File: src/rtl/hour_counter_pkg.sv
// Shared definitions for the clock stages: hour width, 7-segment codes and
// the legal-modulus check for the hours stage.
package hour_counter_pkg;

    localparam int HOUR_W = 5;

    // Active-low segments, bit order {g,f,e,d,c,b,a}
    localparam logic [6:0] SEG_0     = 7'b100_0000;
    localparam logic [6:0] SEG_1     = 7'b111_1001;
    localparam logic [6:0] SEG_2     = 7'b010_0100;
    localparam logic [6:0] SEG_3     = 7'b011_0000;
    localparam logic [6:0] SEG_4     = 7'b001_1001;
    localparam logic [6:0] SEG_5     = 7'b001_0010;
    localparam logic [6:0] SEG_6     = 7'b000_0010;
    localparam logic [6:0] SEG_7     = 7'b111_1000;
    localparam logic [6:0] SEG_8     = 7'b000_0000;
    localparam logic [6:0] SEG_9     = 7'b001_0000;
    localparam logic [6:0] SEG_BLANK = 7'b111_1111;

    function automatic logic max_hour_legal(input int m);
        return (m == 12) || (m == 24);
    endfunction

endpackage

File: src/rtl/hour_counter_btn_sync_edge.sv
// Synchronizes an active-low, asynchronous button and emits a one-cycle pulse
// on its synchronized press (1 -> 0) edge. Shared by all clock stages.
module btn_sync_edge #(
    parameter int SYNC_STAGES = 2
) (
    input  logic clk,
    input  logic rst_n,
    input  logic btn_n,
    output logic fall_evt
);

    logic [SYNC_STAGES-1:0] sync_q, sync_d;
    logic                   last_q, last_d;

    always_comb begin
        sync_d = {sync_q[SYNC_STAGES-2:0], btn_n};
        last_d = sync_q[SYNC_STAGES-1];
    end

    // Reset to the released level so coming out of reset never fakes a press
    always_ff @(posedge clk or negedge rst_n) begin
        if (!rst_n) begin
            sync_q <= '1;
            last_q <= 1'b1;
        end else begin
            sync_q <= sync_d;
            last_q <= last_d;
        end
    end

    assign fall_evt = last_q & ~sync_q[SYNC_STAGES-1];

endmodule

File: src/rtl/hour_counter_seg7.sv
// BCD digit to active-low 7-segment decoder with blanking enable.
module seg7_decoder
    import hour_counter_pkg::*;
(
    input  logic [3:0] digit,
    input  logic       enable,
    output logic [6:0] seg
);

    always_comb begin
        seg = SEG_BLANK;
        if (enable) begin
            case (digit)
                4'd0:    seg = SEG_0;
                4'd1:    seg = SEG_1;
                4'd2:    seg = SEG_2;
                4'd3:    seg = SEG_3;
                4'd4:    seg = SEG_4;
                4'd5:    seg = SEG_5;
                4'd6:    seg = SEG_6;
                4'd7:    seg = SEG_7;
                4'd8:    seg = SEG_8;
                4'd9:    seg = SEG_9;
                default: seg = SEG_BLANK;
            endcase
        end
    end

endmodule

File: src/rtl/hour_counter.sv
// Hours stage of the digital clock: counts minute carries, applies manual
// up/down adjust, flags the day wrap and drives the two hour digits.
module hour_counter
    import hour_counter_pkg::*;
#(
    parameter int MAX_HOUR    = 24,
    parameter int SYNC_STAGES = 2,
    parameter int RESET_HOUR  = 0
) (
    input  logic              clk50,
    input  logic              reset,
    input  logic              control1,
    input  logic              control0,
    input  logic              equal60_min,
    input  logic              disable_hour,
    output logic              equal24_hour,
    output logic [HOUR_W-1:0] hour_bin,
    output logic [6:0]        led2,
    output logic [6:0]        led1
);

    localparam logic signed [5:0]  MAX_S   = 6'(MAX_HOUR);
    localparam logic [HOUR_W-1:0]  MAX_U   = HOUR_W'(MAX_HOUR);
    localparam logic [HOUR_W-1:0]  RESET_U = HOUR_W'(RESET_HOUR);

    generate
        if (!max_hour_legal(MAX_HOUR)) begin : g_bad_max_hour
            $error("hour_counter: MAX_HOUR must be 12 or 24");
        end
        if (SYNC_STAGES < 2) begin : g_bad_sync
            $error("hour_counter: SYNC_STAGES must be >= 2");
        end
        if (RESET_HOUR < 0 || RESET_HOUR >= MAX_HOUR) begin : g_bad_reset
            $error("hour_counter: RESET_HOUR out of range");
        end
    endgenerate

    logic                adj_evt;
    logic                car_evt;
    logic                equal60_q, equal60_d;
    logic [HOUR_W-1:0]   hour_q, hour_d;
    logic                wrap_q, wrap_d;
    logic signed [5:0]   delta;
    logic signed [5:0]   sum;
    logic signed [5:0]   wrapped;

    btn_sync_edge #(
        .SYNC_STAGES(SYNC_STAGES)
    ) u_adj_sync (
        .clk     (clk50),
        .rst_n   (reset),
        .btn_n   (control1),
        .fall_evt(adj_evt)
    );

    // The edge flop tracks the carry even while disabled, so a masked edge is
    // consumed rather than replayed when disable_hour drops.
    assign car_evt = equal60_min & ~equal60_q & ~disable_hour;

    always_comb begin
        equal60_d = equal60_min;
        delta     = 6'sd0;
        if (adj_evt) begin
            delta = control0 ? 6'sd1 : -6'sd1;
        end
        if (car_evt) begin
            delta = delta + 6'sd1;
        end
        sum     = $signed({1'b0, hour_q}) + delta;
        wrapped = sum;
        if (sum < 6'sd0) begin
            wrapped = sum + MAX_S;
        end else if (sum >= MAX_S) begin
            wrapped = sum - MAX_S;
        end
        hour_d = hour_q;
        wrap_d = 1'b0;
        if (adj_evt || car_evt) begin
            if (hour_q >= MAX_U) begin
                hour_d = '0;
            end else begin
                hour_d = HOUR_W'(wrapped);
                wrap_d = car_evt && (sum >= MAX_S);
            end
        end
    end

    always_ff @(posedge clk50 or negedge reset) begin
        if (!reset) begin
            hour_q    <= RESET_U;
            wrap_q    <= 1'b0;
            equal60_q <= 1'b0;
        end else begin
            hour_q    <= hour_d;
            wrap_q    <= wrap_d;
            equal60_q <= equal60_d;
        end
    end

    assign hour_bin     = hour_q;
    assign equal24_hour = wrap_q;

    logic [3:0] digit [2];
    logic [6:0] seg   [2];

    assign digit[0] = 4'(hour_q % 5'd10);
    assign digit[1] = 4'(hour_q / 5'd10);

    generate
        for (genvar gi = 0; gi < 2; gi++) begin : g_digit
            seg7_decoder u_dec (
                .digit (digit[gi]),
                .enable(1'b1),
                .seg   (seg[gi])
            );
        end
    endgenerate

    assign led1 = seg[0];
    assign led2 = seg[1];

endmodule

File: config.mk
export PLATFORM = asap7
export DESIGN_NAME = hour_counter
export DESIGN_NICKNAME = d
export VERILOG_FILES = /design/src/rtl/hour_counter_pkg.sv /design/src/rtl/hour_counter_btn_sync_edge.sv /design/src/rtl/hour_counter_seg7.sv /design/src/rtl/hour_counter.sv
export SDC_FILE = /design/constraint.sdc
export NUM_CORES = 1
export LEC_CHECK = 0
export BUFFER_PORTS_ARGS = -buffer_cell BUFx4_ASAP7_75t_R
export CAP_MARGIN = 20
export CORE_MARGIN = 1
export CORE_UTILIZATION = 60
export CORNER = WC
export DETAILED_ROUTE_END_ITERATION = 8
export GPL_TIMING_DRIVEN = 0
export PLACE_DENSITY = 0.88
export REMOVE_ABC_BUFFERS = 1
export SYNTH_ARGS = -nofsm -noshare
export SYNTH_HDL_FRONTEND = slang
export SYNTH_HIERARCHICAL = 1
export SYNTH_MINIMUM_KEEP_SIZE = 0
export SYNTH_SLANG_ARGS = --single-unit
export TNS_END_PERCENT = 100
File: constraint.sdc
# times in ps, capacitances in fF
create_clock -name clk50 -period 980 [get_ports clk50]
set_input_delay 49 -clock clk50 [delete_from_list [all_inputs] [get_ports clk50]]
set_output_delay 49 -clock clk50 [all_outputs]
set_load 1 [all_outputs]
* Word level (Yosys, flattened, before mapping) *
Memory sizes are Yosys's and may differ from the RTL's.
Index checks and enable logic that the tools add are counted.
Widths: inputs -> output; s select.

word-level totals
  register bits after elaboration = 10
  bits in read-only memories = 224
  bits of input ports = 6
  output and inout bits = 20
  memories kept = 2

operators by class
  $add $sub $neg = 4
  div/mod/pow operators = 2
  $lt $le $gt $ge = 3
  multiplexer cells = 8
  bitwise logic cells = 6
  reduce and logical (&&, ||, !) cells = 2

memory list
  memory            words  width  rd ports  clocked after Yosys merged registers in  wr ports  RTL line                 RTL
  (name not given)  16     7      1         0                                        0         hour_counter_seg7.sv:13  case (digit)
  (name not given)  16     7      1         0                                        0         hour_counter_seg7.sv:13

operator list
  kind                 number
  $mux 6               3
  $mux 5               3
  $add 6x2->6 const B  1
  $add 6x6->6          1
  $ge 6x6->1 const B   1
  $lt 6x1->1 const B   1
  $add 5x4->5 const B  1
  $div 5x4->5 const B  1
  $ge 5x5->1 const B   1
  $mod 5x4->5 const B  1
  $sub 5x4->5 const B  1
  $and 1x1->1          3
  $not 1->1            3
  $mux 1               2
  $logic_and 1x1->1    1
  $logic_or 1x1->1     1

* Depth between registers and ports, before layout *
Gate-level depths: netlist (run 1).

  depth in word-level cells = 10
  gate-level depth with buffers = 11
  mapped depth without buffers = 11

* Hierarchy *
The synthesis (run 1) kept the hierarchy.

modules (own cells, without submodules)
  module         times used  cells each  area each (µm²)  sequential area each (µm²)
  hour_counter   1           89          11.868           2.654
  seg7_decoder   2           32          3.193            0.000
  btn_sync_edge  1           7           1.458            1.137

* Worst setup path before layout (run 1) *
Ideal clock, no wire load.

  kind = reg-to-reg
  from = register u_adj_sync.sync_q[1]
  to = register wrap_q, in the netlist equal24_hour
  arrival = 475.2 ps
  data required time = 944.0 ps
  setup slack = 468.9 ps
  stages on the path, launching flop included = 12
  buffers on the path = 0
  clock period less this slack = 511.1 ps
  cells stage by stage = DFFASRHQNx1 INVx4 NOR2x2 INVx2 AO211x2 AND2x2 FAx1 INVx1 OR4x1 OA21x2 XNOR2x1 AND4x2

between the ends
  cells in the longest elaborated chain, start to end = 10

ends and longest elaborated chain
  element                 RTL line                          RTL
  from (decl)             hour_counter_btn_sync_edge.sv:12  logic [SYNC_STAGES-1:0] sync_q, sync_d;
  from (signal assigned)  hour_counter_btn_sync_edge.sv:26  sync_q <= sync_d;
  $not 1->1 *             hour_counter_btn_sync_edge.sv:31  assign fall_evt = last_q & ~sync_q[SYNC_STAGES-1];
  $and 1x1->1 *           hour_counter_btn_sync_edge.sv:31
  net adj_evt             hour_counter.sv:38                logic adj_evt;
  $mux 6                  hour_counter.sv:63                if (adj_evt) begin
  $add 6x2->6             hour_counter.sv:67                delta = delta + 6'sd1;
  $mux 6                  hour_counter.sv:66                if (car_evt) begin
  $add 6x6->6             hour_counter.sv:69                sum = $signed({1'b0, hour_q}) + delta;
  $ge 6x6->1              hour_counter.sv:83                wrap_d = car_evt && (sum >= MAX_S);
  $logic_and 1x1->1       hour_counter.sv:83
  $mux 1                  hour_counter.sv:79                if (hour_q >= MAX_U) begin
  $mux 1 *                hour_counter.sv:78                if (adj_evt || car_evt) begin
  net wrap_d              hour_counter.sv:42                logic wrap_q, wrap_d;
  to (signal assigned)    hour_counter.sv:95                wrap_q <= wrap_d;
  to (decl)               hour_counter.sv:42

Mark *: on every way through the listed nets, which the timed path passes. The rest lies on a longest branch.
A chain may end at the register's enable or synchronous reset.

==> results of run 1 <==
## cells in the mapped netlist, types with 3 or more instances
cell type    number  area (um^2)
NOR2x2            3       0.4374
OA21x2            5       0.5103
DFFASRHQNx1      10        3.791
AND3x1            3       0.2624
INVx2             3       0.1750
XNOR2x2           5       0.8019
BUFx12f           3       0.7873
OR2x2             6       0.5249
AO221x1           6       0.8748
OAI21x1           7       0.8165
XNOR2x1           3       0.5249
INVx4             4       0.3499
AO21x1           29        2.537
NAND2x1           9       0.7873
OA211x2           3       0.3499
INVx1            15       0.6561
BUFx6f            4       0.5832
AND2x2            8       0.6998
## where the power goes
group	internal [uW]	switching (uW)	total (uW)
Clock	2.44	3.07	5.51
Sequential	11.1	7.82	19.0
Combinational	46.0	36.7	82.9
## layout make-up
type	instances	area share, %
flip-flops and latches	10	16.48
well taps	40	5.070
multi-input cells	113	55.83
inverters	23	5.450
tie cells	26	4.943
clock buffers	3	0.9506
repair buffers	26	11.28
## sequential cells by signal, summed over array words and instances (netlist names)
signal             count
hour_bin               5
u_adj_sync/last_q      1
u_adj_sync/sync_q      2
equal60_q              1
equal24_hour           1
## routing by layer
layer | track usage, % | vias to the layer above | wire length [um]
M3 | 15.23 | 82 | 173
M4 | 2.523 | 17 | 32
M6 | 0 | 0 | 0
M2 | 14.51 | 802 | 112
M5 | 2.432 | 0 | 14
M1 | - | 595 | -
M7 | 0 | - | 0
## path summary, 6_finish.rpt
path	slack, ps	cells after the start	endpoint	from
worst max register to register	439	11	equal24_hour$_DFF_PN0_	u_adj_sync/sync_q[1]$_DFF_PN1_
worst min-delay path	2	1	equal60_q$_DFF_PN0_	equal60_min
min in group asynchronous	12	2	equal60_q$_DFF_PN0_	reset
worst min register to register	70	1	u_adj_sync/sync_q[1]$_DFF_PN1_	u_adj_sync/sync_q[0]$_DFF_PN1_
worst max-delay path	299	8	led1[3]	hour_bin[4]$_DFFE_PN0P_
max in group asynchronous	928	2	u_adj_sync/sync_q[1]$_DFF_PN1_	reset
## what timing repair did
item,CTS,global route
setup buffers,0,0
endpoints found under the hold margin,10,1
setup endpoints to repair,0,0
resized for setup,0,0
hold buffers,1,1
## per-stage QoR
step | std cells | area (um^2) | setup slack [ps] | hold WS, ps
final | 241 | 23.01 | 298.8 | 2.404
after global routing | 241 | 23.01 | 281.5 | 1.635
after CTS | 240 | 22.93 | 303.0 | 0.1947
after detailed placement | 236 | 22.64 | 372.1 | 56.01
after global placement | 236 | 22.64 | 380.1 | 55.68
after floorplan | 172 | 19.03 | 446.1 | 6.158
## kinds of logic after synthesis
family                   count (synthesis)  synth area share, %
buffers and inverters                   34                14.94
other                                    3               0.6657
flip-flops                              10                19.23
AND/OR/NAND/NOR                         45                23.67
AO/OA/AOI/OAI                           57                32.25
adder cells (fa/ha/maj)                  2                1.701
XOR/XNOR                                 9                7.544
==> results_dict.tcl, run 1 <==
set metrics [dict create \
    finalSetupViolCount 0 \
    clock_skew_ps 5.643 \
    slew_headroom_pct 42.74 \
    ioPinCount 26 \
    wirelength_um 333 \
    final.setup.tns_ps 0 \
    dieArea_um2 59.77 \
    routedWlPerCell_um 1.382 \
    cts_buffers 3 \
    clk_pin_slew_ps 30 \
    cts_max_path_buffers 2 \
    cts_sinks 10 \
    grt_first_pass_wirelength_um 559 \
    grt_use_total_pct 7.144 \
    grt_max_degree 15 \
    fill_cells 168 \
    power.density_nw_per_um2 4668 \
    remaining_drc_errors 0 \
    leakage_uw 0.2398 \
    synth_ff_type "DFFASRHQNx1" \
    grt.overflow.total 0 \
    layout-drive-gt1-share_pct 39.80 \
    dr.pass1.iters 4 \
    path_buf_inv 2 \
    hold_violations 0 \
    vias 1496 \
    layout_min_cycle_time_ps 681.2 \
    p_total_uw 107.4 \
    status "finished, final reports clean" \
    path_class "reg -> out" \
    areaGrowthSynthToFinish_pct 16.72 \
    cts_tree "built" \
    cts_root_buf "BUFx2" \
    slew_viol_final 0 \
    first_iter_violations 37 \
    worstPathRequired_ps 931 \
    dpl.hpwl_um 272.9 \
    maxCapViolations 0 \
    cp_max_fo 10 \
    synth_cell_types 43 \
    syn_inst 160 \
    gp_congestion 0.4886 \
    n_antenna_cell 0 \
    regArea_um2 3.791 \
    worstSkewPairLatency_ps 60 \
    start_util_pct 64.38 \
    cp.arrival_ps 632 \
    critPathMaxStageDelay_ps 143 \
    io_buffers 24 \
    chipWidth_um 7.731 \
    rsz0062_at_grt "no" \
    crit_path_start_kind "register" \
    syn_area_um2 19.71 \
    cp_slowest_cell "DFFASRHQNx1" \
    ys_seq_area_share_pct 19.23 \
    fin_util_pct 75.14 \
    yosys_warnings 35 \
    hold_path.class "in -> reg" \
    viasPerCell 6.207 \
    grt_pass1_vias 1388 \
    peakVddDrop_v 0.003276 \
    syn_area_per_cell_um2 0.1232 \
    tightest_slew_ps 183.2 \
    fp.coreArea_um2 30.62 \
    die_h_um 7.731 \
    post-route-period-util_pct 69.51 \
    htree_levels 1 \
    critPathCaptureType "output pin" \
    crit_chain "INVx2 > MAJx2 > OAI22x1 > XNOR2x2 > AND2x4 > AO21x1 > AO221x1 > BUFx4" \
    cp_top_family "flip-flops" \
    synthArstFlopShare_pct 100.0 \
    max_freq_mhz 1468 \
    ys_ff_latch 10 \
    ant_nets 0 \
    nets 210 \
    mostFrequentLayoutCell "AO21x1" \
    layout_common_cells "AO21x1 (29), BUFx4 (24), TIEHIx1 (16), INVx1 (15)" \
    multi_input_area_um2 12.85 \
    num_rows 20 \
]
(Power assumes the default switching activity.)
==> run 2, diff against run 1 <==
--- a/config.mk
+++ b/config.mk
@@ -8,11 +8,11 @@
 export BUFFER_PORTS_ARGS = -buffer_cell BUFx4_ASAP7_75t_R
 export CAP_MARGIN = 20
 export CORE_MARGIN = 1
-export CORE_UTILIZATION = 60
+export CORE_UTILIZATION = 57
 export CORNER = WC
 export DETAILED_ROUTE_END_ITERATION = 8
 export GPL_TIMING_DRIVEN = 0
-export PLACE_DENSITY = 0.88
+export PLACE_DENSITY = 0.85
 export REMOVE_ABC_BUFFERS = 1
 export SYNTH_ARGS = -nofsm -noshare
 export SYNTH_HDL_FRONTEND = slang
==> constraint.sdc (replaced) <==
# times in ps, capacitances in fF
create_clock -name clk50 -period 660 [get_ports clk50]
set_input_delay 33 -clock clk50 [delete_from_list [all_inputs] [get_ports clk50]]
set_output_delay 33 -clock clk50 [all_outputs]
set_load 1 [all_outputs]
==> run 2 against run 1 <==
Final area up 3.1%. Final cell count grew 4.1%. Hold slack better by 11 ps. Clock skew shrank 2.2 ps. Core utilization decreased by 3.4 points. Largest cell class unchanged.
==> results_dict.tcl, run 2 (synthesis results as in run 1) <==
set metrics [dict create \
    htree_levels 1 \
    gp_congestion 0.4822 \
    status "finished, final reports clean" \
    remaining_drc_errors 0 \
    dpl.hpwl_um 267.5 \
    nets 218 \
    routedWlPerCell_um 1.271 \
    areaGrowthSynthToFinish_pct 20.34 \
    peakVddDrop_v 0.005509 \
    cts_root_buf "BUFx2" \
    io_buffers 24 \
    tightest_slew_ps 183.6 \
    critPathCaptureType "output pin" \
    die_h_um 7.880 \
    post-route-period-util_pct 97.27 \
    place_inst 238 \
    worstSkewPairLatency_ps 57 \
    cts_tree "built" \
    viasPerCell 5.785 \
    dr.pass1.iters 2 \
    cts_max_path_buffers 2 \
    clk_pin_slew_ps 26 \
    rsz0062_at_grt "no" \
    largest_register_ffs 5 \
    cp.arrival_ps 609 \
    mostFrequentLayoutCell "AO21x1" \
    ioPinCount 26 \
    fin_area_um2 23.72 \
    cp_max_fo 11 \
    n_antenna_cell 0 \
    hold_violations 0 \
    first_iter_violations 23 \
    use_m2_pct 13.57 \
    worstPathRequired_ps 627 \
    dieArea_um2 62.09 \
    vias 1452 \
    layout_common_cells "AO21x1 (29), BUFx4 (24), TIEHIx1 (16), INVx1 (15), BUFx2 (12)" \
    grt_pass1_vias 1469 \
    slew_headroom_pct 42.63 \
    slew_viol_final 0 \
    crit_path_start_kind "register" \
    grt_first_pass_wirelength_um 562 \
    grtUsagem4_pct 2.708 \
    cts_buffers 3 \
    path_class "reg -> out" \
    max_freq_mhz 1558 \
    start_util_pct 59.61 \
    ant_nets 0 \
    finalSetupViolCount 0 \
    instances_no_fill 251 \
    fp.coreArea_um2 33.07 \
    final.setup.tns_ps 0 \
    power.density_nw_per_um2 6868 \
    grt.m3_usage_pct 15.59 \
    grt_max_degree 15 \
    busiest_layer "M3" \
    leakage_uw 0.2492 \
    grt_use_total_pct 6.848 \
    num_rows 21 \
    hold_path.class "in -> reg" \
    placed_area_um2 22.70 \
    cts-resized-gates 0 \
    layout_min_cycle_time_ps 642.0 \
    wirelength_um 319 \
    maxCapViolations 0 \
    cts_sinks 10 \
    fill_cells 196 \
    layout-drive-gt1-share_pct 42.11 \
    chipWidth_um 7.880 \
    grt.overflow.total 0 \
    clock_skew_ps 3.412 \
    fin_util_pct 71.74 \
]
[run 2: cell types whose count changed in the layout (fill, tap and decap cells not counted), sizes merged]
cell / change
BUF: +8
[run 2: routing by layer]
layer  routed length (um)  vias up
M6                      0        0
M2                    115      776
M3                    169       52
M7                      0        -
M4                     26       13
M5                      8        0
M1                      -      611
[run 2: stage by stage]
stage	total power, uW	hold WS [ps]	setup slack [ps]
finish	162.9	13.48	17.99
global route	170.9	10.45	0.6432
CTS	160.4	11.99	12.99
detailed placement	151.7	39.98	66.33
global placement	149.2	39.80	74.92
floorplan	121.4	-9.842	142.1
[run 2: area by class of cell]
cell class / count / area [um^2] / share of cell area [%]
repair buffers: 34 / 3.251 / 13.71
clock buffers: 3 / 0.2187 / 0.9219
well taps: 42 / 1.225 / 5.163
inverters: 23 / 1.254 / 5.286
flip-flops and latches: 10 / 3.791 / 15.98
multi-input cells: 113 / 12.85 / 54.15
tie cells: 26 / 1.137 / 4.794
[run 2: path summary, 6_finish.rpt]
check	slack, ps	end	start	depth (start not counted)
max in group asynchronous	564	u_adj_sync/last_q$_DFF_PN1_	reset	4
worst min-delay path	13	u_adj_sync/sync_q[0]$_DFF_PN1_	control1	2
worst min register to register	68	u_adj_sync/sync_q[1]$_DFF_PN1_	u_adj_sync/sync_q[0]$_DFF_PN1_	1
worst max register to register	119	equal24_hour$_DFF_PN0_	u_adj_sync/sync_q[1]$_DFF_PN1_	11
worst max-delay path	18	led1[3]	hour_bin[1]$_DFFE_PN0P_	7
min in group asynchronous	18	hour_bin[1]$_DFFE_PN0P_	reset	3
[run 2: what timing repair did]
item                                    in CTS  in global routing
endpoints found under the setup margin       1                  1
hold buffers                                 5                  0
setup buffers                                1                  4
endpoints found under the hold margin       12                  0
[run 2: worst max-delay path, stage by stage, from the launching register on]
cell and delay, ps:
DFFASRHQNx1 162, MAJx2 70, OAI22x1 61, XNOR2x2 98, AND2x4 42, AO21x1 32, AO221x1 42, BUFx4 41
[run 2: power by group]
| group | switching [uW] | internal (uW) |
|---|---|---|
| logic | 59.5 | 71.5 |
| registers | 7.37 | 16.5 |
| clock network | 4.17 | 3.62 |
==> run 3, diff against run 2 <==
--- a/config.mk
+++ b/config.mk
@@ -8,11 +8,11 @@
 export BUFFER_PORTS_ARGS = -buffer_cell BUFx4_ASAP7_75t_R
 export CAP_MARGIN = 20
 export CORE_MARGIN = 1
-export CORE_UTILIZATION = 57
+export CORE_UTILIZATION = 60
 export CORNER = WC
 export DETAILED_ROUTE_END_ITERATION = 8
 export GPL_TIMING_DRIVEN = 0
-export PLACE_DENSITY = 0.85
+export PLACE_DENSITY = 0.88
 export REMOVE_ABC_BUFFERS = 1
 export SYNTH_ARGS = -nofsm -noshare
 export SYNTH_HDL_FRONTEND = slang
==> constraint.sdc (replaced) <==
# times in ps, capacitances in fF
create_clock -name clk50 -period 740 [get_ports clk50]
set_input_delay 37 -clock clk50 [delete_from_list [all_inputs] [get_ports clk50]]
set_output_delay 37 -clock clk50 [all_outputs]
set_load 1 [all_outputs]
==> run 3 against run 2 <==
Largest cell class unchanged. Combinational power decreased by 16%. Register-to-register slack improved by 80 ps. Final cell count decreased by 3.2%.
==> results_dict.tcl, run 3 (synthesis results as in run 1) <==
set metrics [dict create \
    crit_path_start_kind "register" \
    dieArea_um2 59.77 \
    cts_setup_buffers 0 \
    critPathCaptureType "output pin" \
    areaGrowthSynthToFinish_pct 17.46 \
    clock_skew_ps 5.410 \
    ant_nets 0 \
    reg2reg_from "u_adj_sync/sync_q[1]$_DFF_PN1_" \
    routedWlPerCell_um 1.391 \
    layout_common_cells "AO21x1 (29), BUFx4 (24), TIEHIx1 (16), INVx1 (15)" \
    whs_ps 12.62 \
    grtUsagem4_pct 2.523 \
    peakVddDrop_v 0.004341 \
    post-route-period-util_pct 90.31 \
    drt-m2-wl_um 116 \
    start_util_pct 64.38 \
    die_h_um 7.731 \
    dr.pass1.iters 4 \
    finalSetupViolCount 0 \
    chipWidth_um 7.731 \
    io_buffers 24 \
    slew_viol_final 0 \
    max_freq_mhz 1496 \
    num_rows 20 \
    largest_register_ffs 5 \
    hold_path.class "in -> reg" \
    tightest_slew_ps 183.9 \
    htree_levels 1 \
    worstPathRequired_ps 703 \
    dpl.hpwl_um 272.9 \
    first_iter_violations 42 \
    leakage_uw 0.2417 \
    worst_hold_path.num_cells 2 \
    fin_util_pct 75.62 \
    critPathMaxStageDelay_ps 142 \
    path_class "reg -> out" \
    cts_sinks 10 \
    cts_buffers 3 \
    layout-drive-gt1-share_pct 40.39 \
    reg2reg_depth 11 \
    busiest_layer "M3" \
    rrSetupSlack_ps 198 \
    cts_tree "built" \
    instances_no_fill 243 \
    min_to "u_adj_sync/sync_q[0]$_DFF_PN1_" \
    ioPinCount 26 \
    nets 212 \
    place_inst 236 \
    status "finished, final reports clean" \
    r2r_end "equal24_hour$_DFF_PN0_" \
    p_total_uw 142.3 \
    final.setup.tns_ps 0 \
    cts_max_path_buffers 2 \
    crit_chain "INVx2 > MAJx2 > OAI22x1 > XNOR2x2 > AND2x4 > AO21x1 > AO221x1 > BUFx4" \
    grt_first_pass_wirelength_um 563 \
    power.density_nw_per_um2 6148 \
    layout_min_cycle_time_ps 668.3 \
    maxCapViolations 0 \
    routed-wl-m4_um 34 \
    cp.arrival_ps 631 \
    wirelength_um 338 \
    grt.overflow.total 0 \
    path_buf_inv 2 \
    grt_use_total_pct 7.180 \
    cp_top_family "flip-flops" \
    vias 1510 \
    m3_length_um 171 \
    rsz0062_at_grt "no" \
    grt_pass1_vias 1401 \
    clk_pin_slew_ps 30 \
    slew_headroom_pct 42.53 \
    n_antenna_cell 0 \
    fill_cells 164 \
    cts-resized-gates 0 \
    viasPerCell 6.214 \
    use_m2_pct 14.70 \
    hold_violations 0 \
    grt_max_degree 15 \
    cp_slowest_cell "DFFASRHQNx1" \
    fp.coreArea_um2 30.62 \
    grt.m3_usage_pct 15.12 \
    ctsHoldBuffers 3 \
    gp_congestion 0.4886 \
    cts_root_buf "BUFx2" \
    cp_max_fo 10 \
    mostFrequentLayoutCell "AO21x1" \
    remaining_drc_errors 0 \
    min_from "control1" \
    worstSkewPairLatency_ps 60 \
]
run 3: layout make-up:
cell class	instances	area [um^2]	share of cell area, %
Sequential cell	10	3.791	16.37
Multi-Input combinational cell	113	12.85	55.48
Clock buffer	3	0.2187	0.9446
Tie cell	26	1.137	4.912
Timing Repair Buffer	28	2.741	11.84
Tap cell	40	1.166	5.038
Inverter	23	1.254	5.416
run 3: how the worst max path moves through the flow:
stage / startpoint / end / slack, ps / depth (start not counted)
CTS: hour_bin[4]$_DFFE_PN0P_ / led1[3] / 75 / 8
global route: hour_bin[4]$_DFFE_PN0P_ / led1[3] / 53 / 8
floorplan: hour_bin[4]$_DFFE_PN0P_ / led1[3] / 218 / 7
detailed placement: hour_bin[4]$_DFFE_PN0P_ / led1[3] / 144 / 8
global placement: hour_bin[4]$_DFFE_PN0P_ / led1[3] / 152 / 8
finish: hour_bin[4]$_DFFE_PN0P_ / led1[3] / 72 / 8
run 3: per-layer routing:
metal	share of wire (%)	vias to the layer above
M1	-	599
M2	34	807
M3	51	85
M4	10	19
M5	4.4	0
M6	0	0
M7	0	-
run 3: power breakdown:
group | internal (uW) | total [uW] | switching, uW
registers | 14.7 | 25.2 | 10.4
clock network | 3.23 | 7.28 | 4.05
logic | 61.0 | 110 | 48.7
run 3: through the flow:
step                      worst slack (ps)  instance area (um^2)
after floorplan                      218.1                 19.03
after global placement               152.1                 22.64
after detailed placement             144.1                 22.64
after CTS                            74.99                 23.08
after global routing                 53.45                 23.15
final                                71.72                 23.15
